[src/rtl/pc_seq_pkg.sv]
// Shared types for the 8-bit PC sequencer: FSM states, next-PC select codes, PC width.
package pc_seq_pkg;
   localparam int PC_W = 8;

   typedef enum logic {
      S_SETTLE,
      S_ISSUE
   } state_t;

   typedef enum logic [1:0] {
      SEL_INC,
      SEL_TARGET,
      SEL_POP
   } sel_t;
endpackage

[src/rtl/pc_return_stack.sv]
// LIFO of return addresses with push/pop, full/empty and occupancy level.
// Contents are not reset; only the level is, which empties the stack.
module pc_return_stack
   import pc_seq_pkg::*;
#(
   parameter int DEPTH = 4,
   parameter int W     = PC_W
) (
   input  logic                     i_clk,
   input  logic                     i_RESET,
   input  logic                     i_push,
   input  logic                     i_pop,
   input  logic [W-1:0]             i_push_dat,
   output logic [W-1:0]             o_top_dat,
   output logic                     o_full,
   output logic                     o_empty,
   output logic [$clog2(DEPTH):0]   o_level
);
   localparam int IDX_W = $clog2(DEPTH);
   localparam int LVL_W = IDX_W + 1;

   logic [W-1:0]     mem_q [DEPTH];
   logic [LVL_W-1:0] level_q, level_d;
   logic [IDX_W-1:0] wr_idx, rd_idx;

   assign o_full  = (level_q == LVL_W'(DEPTH));
   assign o_empty = (level_q == '0);
   assign wr_idx  = level_q[IDX_W-1:0];
   // Garbage index when empty; callers never pop an empty stack.
   assign rd_idx  = IDX_W'(level_q - 1'b1);
   assign o_top_dat = mem_q[rd_idx];
   assign o_level   = level_q;

   always_comb begin
      level_d = level_q;
      if (i_push && !o_full) begin
         level_d = level_q + 1'b1;
      end else if (i_pop && !o_empty) begin
         level_d = level_q - 1'b1;
      end
   end

   always_ff @(posedge i_clk or posedge i_RESET) begin
      if (i_RESET) begin
         level_q <= '0;
      end else begin
         level_q <= level_d;
      end
   end

   always_ff @(posedge i_clk) begin
      if (i_push && !o_full) begin
         mem_q[wr_idx] <= i_push_dat;
      end
   end
endmodule

[src/rtl/pc_sequencer_8_bit.sv]
// Registered 8-bit PC sequencer: one fetch per two cycles over valid/ready, next PC from incrementer,
// jump/call target or return stack. Return stack and its status outputs exist only with PC_STACK_EN.
module pc_sequencer_8_bit
   import pc_seq_pkg::*;
#(
   parameter logic [PC_W-1:0] RESET_PC    = 8'h00,
   parameter int              STACK_DEPTH = 4
) (
   input  logic                          i_clk,
   input  logic                          i_RESET,
   input  logic [PC_W-1:0]               i_inc,
   output logic [PC_W-1:0]               o_pc,
   output logic                          o_pc_valid,
   input  logic                          i_fetch_ready,
   input  logic                          i_jump,
   input  logic                          i_call,
   input  logic                          i_ret,
   input  logic [PC_W-1:0]               i_target,
   output logic                          o_wrap,
   output logic [$clog2(STACK_DEPTH):0]  o_stack_level,
   output logic                          o_stack_err
);
   localparam int LVL_W = $clog2(STACK_DEPTH) + 1;

   state_t          state_q, state_d;
   logic [PC_W-1:0] pc_q, pc_d, pc_nxt;
   logic            valid_q, valid_d;
   logic            wrap_q, wrap_d;
   logic            handshake;
   sel_t            sel;

   assign handshake = (state_q == S_ISSUE) && i_fetch_ready;

`ifdef PC_STACK_EN
   logic             stk_push, stk_pop, stk_full, stk_empty;
   logic             err_q, err_d;
   logic [PC_W-1:0]  stk_top;
   logic [LVL_W-1:0] stk_level;

   pc_return_stack #(
      .DEPTH (STACK_DEPTH),
      .W     (PC_W)
   ) u_stack (
      .i_clk      (i_clk),
      .i_RESET    (i_RESET),
      .i_push     (stk_push),
      .i_pop      (stk_pop),
      .i_push_dat (i_inc),
      .o_top_dat  (stk_top),
      .o_full     (stk_full),
      .o_empty    (stk_empty),
      .o_level    (stk_level)
   );

   // A ret on an empty stack falls through to the sequential path, not to call/jump.
   always_comb begin
      sel      = SEL_INC;
      stk_push = 1'b0;
      stk_pop  = 1'b0;
      err_d    = err_q;
      if (handshake) begin
         if (i_ret && !stk_empty) begin
            sel     = SEL_POP;
            stk_pop = 1'b1;
         end else if (i_ret) begin
            err_d = 1'b1;
         end else if (i_call || i_jump) begin
            sel = SEL_TARGET;
            if (i_call) begin
               if (stk_full) begin
                  err_d = 1'b1;
               end else begin
                  stk_push = 1'b1;
               end
            end
         end
      end
   end

   always_comb begin
      case (sel)
         SEL_TARGET: pc_nxt = i_target;
         SEL_POP:    pc_nxt = stk_top;
         default:    pc_nxt = i_inc;
      endcase
   end

   always_ff @(posedge i_clk or posedge i_RESET) begin
      if (i_RESET) begin
         err_q <= 1'b0;
      end else begin
         err_q <= err_d;
      end
   end

   assign o_stack_level = stk_level;
   assign o_stack_err   = err_q;
`else
   logic ret_unused;
   assign ret_unused = i_ret;

   always_comb begin
      sel = SEL_INC;
      if (handshake && (i_call || i_jump)) begin
         sel = SEL_TARGET;
      end
   end

   assign pc_nxt        = (sel == SEL_TARGET) ? i_target : i_inc;
   assign o_stack_level = '0;
   assign o_stack_err   = 1'b0;
`endif

   // S_SETTLE gives the external incrementer one cycle to reflect the new PC.
   always_comb begin
      state_d = state_q;
      pc_d    = pc_q;
      valid_d = valid_q;
      wrap_d  = 1'b0;
      case (state_q)
         S_SETTLE: begin
            state_d = S_ISSUE;
            valid_d = 1'b1;
         end
         default: begin
            if (i_fetch_ready) begin
               state_d = S_SETTLE;
               valid_d = 1'b0;
               pc_d    = pc_nxt;
               wrap_d  = (sel == SEL_INC) && (pc_q == '1);
            end
         end
      endcase
   end

   always_ff @(posedge i_clk or posedge i_RESET) begin
      if (i_RESET) begin
         state_q <= S_SETTLE;
         pc_q    <= RESET_PC;
         valid_q <= 1'b0;
         wrap_q  <= 1'b0;
      end else begin
         state_q <= state_d;
         pc_q    <= pc_d;
         valid_q <= valid_d;
         wrap_q  <= wrap_d;
      end
   end

   assign o_pc       = pc_q;
   assign o_pc_valid = valid_q;
   assign o_wrap     = wrap_q;
endmodule

[config.mk]
export PLATFORM = ihp-sg13g2
export DESIGN_NAME = pc_sequencer_8_bit
export DESIGN_NICKNAME = d
export VERILOG_FILES = /design/src/rtl/pc_seq_pkg.sv /design/src/rtl/pc_return_stack.sv /design/src/rtl/pc_sequencer_8_bit.sv
export SDC_FILE = /design/constraint.sdc
export NUM_CORES = 1
export LEC_CHECK = 0
export ABC_AREA = 1
export BUFFER_PORTS_ARGS = -buffer_cell sg13g2_buf_2
export CAP_MARGIN = 10
export CELL_PAD_IN_SITES_DETAIL_PLACEMENT = 0
export CELL_PAD_IN_SITES_GLOBAL_PLACEMENT = 1
export CORE_AREA = 18 18 81 84
export CTS_CLUSTER_DIAMETER = 150
export DETAILED_ROUTE_END_ITERATION = 10
export DIE_AREA = 0 0 99 102
export PLACE_DENSITY = 0.67
export SYNTH_ARGS = -nofsm -noshare
export SYNTH_HDL_FRONTEND = slang
export SYNTH_SLANG_ARGS = --single-unit
[constraint.sdc]
create_clock -name i_clk -period 0.85 [get_ports i_clk]
set_input_delay 0.1275 -clock i_clk [delete_from_list [all_inputs] [get_ports i_clk]]
set_output_delay 0.1275 -clock i_clk [all_outputs]
set_load 0.1 [all_outputs]
==> impl_metrics.toml, run 1 <==
[synthesis]
synthFlopType = "dfrbpq_1"
syn_inst = 77
syn_avg_cell_area_um2 = 14.2
synth_top_area_cell = "dfrbpq_1"
synthTopCellsByArea = "dfrbpq_1 49%, nand2_1 15%, nand2b_1 5.0%"
synth_cell_types = 19
synth.top_cell.area_share_pct = 49.3
ys_seq_area_share_pct = 49.3
syn_area_um2 = 1090
ys_top_cells_by_count = "22 x nand2_1, 11 x dfrbpq_1, 8 x inv_1"
synth.most_common_cell = "nand2_1"
synth_warnings = 1
ys_seq_elements = 11

[worst_setup_path]
cp_max_fo = 3
cp-startpoint = "o_pc[3]"
cp_num_buf_inv = 1
slowest_stage = "buf_2"
crit_chain = "buf_2"
rr_worst_depth = 5
cp-start-kind = "flip-flop"
crit_path_end = "o_pc[3]"
r2r_setup_slack_ns = 0.13
reg2reg_to = "o_pc[4]"
rr_startpoint = "state_q"
worstPathArrival_ns = 0.60
cp_data_required_time_ns = 0.72
slowest_delay_ns = 0.23
crit_path_end_kind = "output pin"
cp_top_family = "buffers and inverters"
path_class = "flip-flop to output pin"
cp.depth = 1

[pwr]
irDropWorstVdd_mv = 3.52
leakagePower_nw = 167
pwr_density_cell_nw_per_um2 = 990

[global_routing]
antenna_found_initial = 0
gr-total-overflow = 0
grt_max_degree = 9
globalRouteTotalUtil_pct = 3.55
grt_first_pass_wirelength_mm = 3.82
grt_pass1_vias = 607

[final_layout]
final_nets = 136
drive_gt1_share_pct = 42.5
fin_util_pct = 35.0
antennaDiodeCount = 0
syn_to_final_growth_pct = 28.2
fin_cells = 113

[place]
gp_congestion = 0.515
post-place-cells = 109
post-dp-hpwl_mm = 1.99
io_buffers = 30

[timing]
drv_fanout = 0
period_share_pct = 86.0
fmax_ghz = 1.37
skew_ns = 0.00272
worstMarginPinSlew_ns = 0.217
setup-tns-final_ns = 0
slew_violations = 0
timing.hold.ws_ns = 0.119
finalCriticalPeriod_ns = 0.731
grt_setup_unrepaired = "false"
setup_viol = 0
relSlewSlack_pct = 91.3
hold_viol = 0

[cts]
cts_resized = 0
cts_setup_buffers = 0
hold_buffers = 0
htreeDepth = 1
clockRootBuffer = "buf_2"
cts.sinks = 11
cts_tree = "done"
cts.clk_slew.worst_paths_ns = 0.06
cts_buffer_depth = 2
insertion_delay_ns = 0.16
numCtsBuffers = 3

[drt]
viasPerCell = 4.53
drt-pass1-iter-count = 2
wirelength_mm = 2.33
drcViolationCount = 0
drtIter0Drc = 15
wl_per_cell_um = 20.6
vias = 512
final_antenna_net_count = 0

[die]
coreArea_um2 = 4010
std_cell_rows = 17
dieArea_um2 = 10100
die_x_um = 99
start_util_pct = 27.3
fp.dieH_um = 102
tap_cells = 0
io_pins = 36

[worst_hold_path]
hold_class = "input pin to flip-flop"

[outcome]
outcome = "completed"

[run]
max-cap-violations = 0
## cell type report
class	count	area, um2
fillers	282	2610
flip-flops and latches	11	546
multi-input cells	49	423
repair buffers	35	314
inverters	10	58.1
tie cells	4	29.0
clock buffers	3	27.2
clock inverters	1	5.44
## per-layer routing
layer	GRT usage (%)	wire, um	up-vias
Metal3	5.46	1050	2
Metal1	-	-	306
Metal4	0	5	0
Metal2	9.07	1280	204
Metal5	0	0	-
## kinds of logic after synthesis
kind of cell / synth area share [%]
simple gates: 29.7
compound gates: 8.96
flops: 49.3
other cells: 0.663
buf+inv: 11.4
## worst min path at each step
stage                  startpoint          to  slack [ns]  depth (start not counted)
floorplan           i_fetch_ready  o_pc_valid        0.21                          1
global placement          state_q  o_pc_valid        0.26                          1
detailed placement        state_q  o_pc_valid        0.26                          1
CTS                 i_fetch_ready  o_pc_valid        0.11                          2
global route        i_fetch_ready  o_pc_valid        0.11                          2
finish              i_fetch_ready  o_pc_valid        0.12                          2
## layout by cell type (no fill, tap or decap)
cell	Yosys	final
buf_2	0	36
nand2_1	22	22
inv_1	8	9
dfrbpq_1	11	7
nand2b_1	6	6
a21oi_1	5	5
nor2_1	4	4
tielo	1	4
dfrbpq_2	0	4
a21oi_2	3	3
nor2b_1	3	3
inv_2	2	2
buf_1	4	2
nor2_2	1	1
nand2_2	1	1
nor2b_2	1	1
nand4_1	1	1
nand3_1	1	1
o21ai_1	1	1
## registers in the layout, indices dropped and copies added, names as in the netlist
name	flops
o_pc	8
state_q	1
o_pc_valid	1
o_wrap	1
## report_power, final
part	internal, mW	switching, mW
sequential	0.768	0.0278
clock	0.0741	0.106
combinational	0.0966	0.317
## through the flow
stage / instance area (um2) / worst slack, ns / power (mW)
floorplan: 1120 / 0.0260 / 1.13
global placement: 1370 / 0.156 / 1.22
detailed placement: 1370 / 0.135 / 1.22
CTS: 1400 / 0.105 / 1.40
global route: 1400 / 0.0439 / 1.45
finish: 1400 / 0.119 / 1.39
(Power assumes the default switching activity.)
==> run 2, diff against run 1 <==
--- a/config.mk
+++ b/config.mk
@@ -15,6 +15,7 @@
 export DETAILED_ROUTE_END_ITERATION = 10
 export DIE_AREA = 0 0 99 102
 export PLACE_DENSITY = 0.67
+export RECOVER_POWER = 100
 export SYNTH_ARGS = -nofsm -noshare
 export SYNTH_HDL_FRONTEND = slang
 export SYNTH_SLANG_ARGS = --single-unit
==> run 2 against run 1 <==
Effect of this change: first-iteration DRC count up 13%; via count up 2.7%; total power is 0.79% lower; highest routed layer unchanged; die area stayed put; register-to-register slack about the same; utilization is 0.54 points lower; fmax down 0.39%; combinational power is essentially flat; wire length increased by 0.13%; sequential share of layout area rose by 0.088 points.
==> impl_metrics.toml, run 2 (synthesis results as in run 1) <==
[final_layout]
antennaDiodeCount = 0
drive_gt1_share_pct = 35.4
largest_reg_flops = 8
final_common_cell = "buf_2"
syn_to_final_growth_pct = 26.2
layout_common_cells = "35 x buf_2, 22 x nand2_1, 11 x dfrbpq_1, 10 x inv_1, 7 x a21oi_1"
final_nets = 136
fin_util_pct = 34.4

[global_routing]
antenna_found_initial = 0
grt_max_degree = 9
grt_first_pass_wirelength_mm = 3.82
gr-total-overflow = 0
globalRouteTotalUtil_pct = 3.55
grt_pass1_vias = 607

[drt]
wirelength_mm = 2.34
vias = 526
wl_per_cell_um = 20.7
viasPerCell = 4.65
drcViolationCount = 0
drtIter0Drc = 17
final_antenna_net_count = 0
drt-pass1-iter-count = 4

[timing]
setup_viol = 0
drv_fanout = 0
hold_viol = 0
grt_setup_unrepaired = "false"
slew_violations = 0
worstMarginPinSlew_ns = 0.229
skew_ns = 0.00219
fmax_ghz = 1.36
finalCriticalPeriod_ns = 0.734
setup-tns-final_ns = 0
layout_setup_ws_ns = 0.116
timing.hold.ws_ns = 0.118
relSlewSlack_pct = 90.9
period_share_pct = 86.4

[worst_setup_path]
worstPathArrival_ns = 0.61
cp_num_buf_inv = 1
cp_top_family = "buffers and inverters"
slowest_stage = "buf_2"
crit_path_end_kind = "output pin"
cp-start-kind = "flip-flop"
cp_max_fo = 3
cp_data_required_time_ns = 0.72
slowest_delay_ns = 0.23
crit_chain = "buf_2"
path_class = "flip-flop to output pin"

[place]
pre_cts_ws_ns = 0.135
post-dp-hpwl_mm = 1.99
gp_congestion = 0.515
io_buffers = 30

[die]
std_cell_rows = 17
die_x_um = 99
coreArea_um2 = 4010
tap_cells = 0
start_util_pct = 27.3
dieArea_um2 = 10100
fp.dieH_um = 102
io_pins = 36

[cts]
cts_resized = 0
cts_buffer_depth = 2
cts.clk_slew.worst_paths_ns = 0.06
insertion_delay_ns = 0.16
cts.sinks = 11
hold_buffers = 0
htreeDepth = 1
numCtsBuffers = 3
clockRootBuffer = "buf_2"
cts_tree = "done"
cts_setup_buffers = 0

[run]
max-cap-violations = 0

[outcome]
outcome = "completed"

[pwr]
pwr_density_cell_nw_per_um2 = 998
leakagePower_nw = 168
irDropWorstVdd_mv = 2.23
p_total_mw = 1.38

[worst_hold_path]
hold_class = "input pin to flip-flop"
run 2: changes by cell type in the layout (fill, tap and decap cells not counted), moves of 2 or more:
cell | before | now
dfrbpq_1 | 7 | 11
a21oi_1 | 5 | 7
dfrbpq_2 | 4 | 0
a21oi_2 | 3 | 1
run 2: worst paths after layout:
kind	from	endpoint	slack, ns	cells past startpoint
max	o_pc[1]	o_pc[1]	0.12	1
min	i_fetch_ready	o_pc_valid	0.12	2
max reg2reg	state_q	o_pc[5]	0.13	5
min reg2reg	state_q	o_pc_valid	0.28	1
max in group asynchronous	i_RESET	o_pc_valid	0.32	3
min in group asynchronous	i_RESET	o_pc[1]	0.23	2
run 2: final cells by class:
cell class / instances / area (um2)
fill: 284 / 2630
sequential: 11 / 539
multi-input combinational: 49 / 412
timing repair buffer: 35 / 312
inverter: 10 / 56.2
tie: 4 / 29.0
clock buffer: 3 / 27.2
clock inverter: 1 / 5.44
run 2: stage by stage:
stage | instance area (um2) | cells
final | 1380 | 113
after global routing | 1380 | 113
after CTS | 1400 | 113
after detailed placement | 1370 | 109
after global placement | 1370 | 109
after floorplan | 1120 | 80
run 2: report_power, final:
| part | internal, mW | total [mW] | switching [mW] |
|---|---|---|---|
| clock network | 0.0741 | 0.181 | 0.106 |
| logic | 0.0951 | 0.410 | 0.314 |
| registers | 0.760 | 0.788 | 0.0273 |
| total | 0.929 | 1.38 | 0.448 |
run 2: metal layers:
| layer | track usage (%) | wire [um] | up-vias |
|---|---|---|---|
| Metal5 | 0 | 0 | - |
| Metal1 | - | - | 308 |
| Metal2 | 9.07 | 1240 | 214 |
| Metal4 | 0 | 10 | 0 |
| Metal3 | 5.46 | 1080 | 4 |
==> run 3, diff against run 2 <==
--- a/config.mk
+++ b/config.mk
@@ -6,7 +6,6 @@
 export NUM_CORES = 1
 export LEC_CHECK = 0
 export ABC_AREA = 1
-export BUFFER_PORTS_ARGS = -buffer_cell sg13g2_buf_2
 export CAP_MARGIN = 10
 export CELL_PAD_IN_SITES_DETAIL_PLACEMENT = 0
 export CELL_PAD_IN_SITES_GLOBAL_PLACEMENT = 1
@@ -14,7 +13,8 @@
 export CTS_CLUSTER_DIAMETER = 150
 export DETAILED_ROUTE_END_ITERATION = 10
 export DIE_AREA = 0 0 99 102
-export PLACE_DENSITY = 0.67
+export DONT_BUFFER_PORTS = 1
+export PLACE_DENSITY = 0.52
 export RECOVER_POWER = 100
 export SYNTH_ARGS = -nofsm -noshare
 export SYNTH_HDL_FRONTEND = slang
==> run 3 against run 2 <==
Effect of this change: worst setup slack worse by 0.0013 ns; first-iteration DRC count grew 12%; sequential share of layout area increased by 6.4 points; register-to-register slack improved by 0.02 ns; clock skew up 0.00059 ns; fmax decreased by 0.17%; clock-buffer cell count unchanged; cell area down 14%.
==> impl_metrics.toml, run 3 (synthesis results as in run 1) <==
[outcome]
outcome = "completed"

[pwr]
leakagePower_nw = 174
pwr_density_cell_nw_per_um2 = 1130
irDropWorstVdd_mv = 27.7
p_total_mw = 1.34

[timing]
drv_fanout = 0
fmax_ghz = 1.36
period_share_pct = 86.5
grt_setup_unrepaired = "false"
worstMarginPinSlew_ns = 0.217
slew_violations = 0
hold_viol = 0
setup_viol = 0
skew_ns = 0.00278
finalCriticalPeriod_ns = 0.735
layout_setup_ws_ns = 0.115
setup-tns-final_ns = 0
relSlewSlack_pct = 91.4

[worst_setup_path]
slowest_stage = "buf_2"
crit_chain = "buf_2"
rr_worst_depth = 5
worstPathArrival_ns = 0.61
cp-startpoint = "o_pc[7]"
cp_data_required_time_ns = 0.72
cp.depth = 1
slowest_delay_ns = 0.23
cp_top_family = "buffers and inverters"
path_class = "flip-flop to output pin"
crit_path_end_kind = "output pin"
r2r_setup_slack_ns = 0.15
cp-start-kind = "flip-flop"
rr_startpoint = "state_q"
cp_max_fo = 3
cp_num_buf_inv = 1
reg2reg_to = "o_pc[2]"
crit_path_end = "o_pc[7]"

[drt]
wl_metal3_mm = 1.17
wl_metal2_mm = 1.04
final_antenna_net_count = 0
drt-pass1-iter-count = 4
vias = 461
wirelength_mm = 2.21
drtIter0Drc = 19
viasPerCell = 4.96
drcViolationCount = 0
wl_metal4_um = 0
wl_per_cell_um = 23.8

[global_routing]
grt_max_degree = 8
grt_first_pass_wirelength_mm = 3.40
antenna_found_initial = 0
globalRouteTotalUtil_pct = 3.29
grt_pass1_vias = 520
gr-total-overflow = 0

[final_layout]
largest_reg_flops = 8
layout_common_cells = "22 x nand2_1, 13 x buf_2, 11 x dfrbpq_1, 10 x inv_1, 8 x a21oi_1"
drive_gt1_share_pct = 17.2
multi_input_area_um2 = 403
final_nets = 116
num-fill-cells = 302
final_common_cell = "nand2_1"
antennaDiodeCount = 0
seq_area_um2 = 539
syn_to_final_growth_pct = 8.46

[die]
start_util_pct = 27.3
tap_cells = 0
die_x_um = 99
io_pins = 36
fp.dieH_um = 102
coreArea_um2 = 4010
std_cell_rows = 17
dieArea_um2 = 10100

[cts]
cts_tree = "done"
clockRootBuffer = "buf_2"
cts_setup_buffers = 0
hold_buffers = 0
cts.clk_slew.worst_paths_ns = 0.06
numCtsBuffers = 3
cts_resized = 0
cts.sinks = 11
htreeDepth = 1
insertion_delay_ns = 0.16
cts_buffer_depth = 2

[place]
post-dp-hpwl_mm = 1.89
pre_cts_ws_ns = 0.161
gp_congestion = 0.509
io_buffers = 0

[worst_hold_path]
hold_class = "input pin to flip-flop"

[run]
max-cap-violations = 0
## run 3: cell types whose count changed in the layout (fill, tap and decap cells not counted)
cell | before | now
a21oi_2 | 1 | 0
buf_2 | 35 | 13
a21oi_1 | 7 | 8
buf_1 | 3 | 5
nor2b_1 | 3 | 4
nor2b_2 | 1 | 0
## run 3: power by group
part | switching [mW] | internal [mW]
sequential | 0.0267 | 0.761
combinational | 0.305 | 0.0699
clock | 0.105 | 0.0740
## run 3: area by class of cell
type	count	area share, %
inverters	10	4.74
clock inverters	1	0.459
multi-input cells	49	33.9
flip-flops and latches	11	45.4
tie cells	4	2.45
clock buffers	3	2.29
repair buffers	15	10.7
## run 3: how the worst min path moves through the flow
stage                  start         end  cells after the start
2_1_floorplan  i_fetch_ready  o_pc_valid                      1
3_3_place_gp   i_fetch_ready  o_pc_valid                      1
3_5_place_dp   i_fetch_ready  o_pc_valid                      1
4_1_cts        i_fetch_ready  o_pc_valid                      1
5_1_grt        i_fetch_ready  o_pc_valid                      1
6_report       i_fetch_ready  o_pc_valid                      1
## run 3: per-layer routing
layer / part of all wire (%) / track usage (%)
Metal2: 47 / 7.33
Metal3: 53 / 5.91
Metal4: 0 / 0
Metal5: 0 / 0
## run 3: through the flow
stage                     hold slack (ns)  util, %  std cells  cell area [um2]
after floorplan                     0.210        -         80             1120
after CTS                          0.0323     30.4         93             1220
after detailed placement            0.215     29.5         89             1180
after global routing               0.0355     29.6         93             1190
final                              0.0380     29.6         93             1190
after global placement              0.212     29.5         89             1180
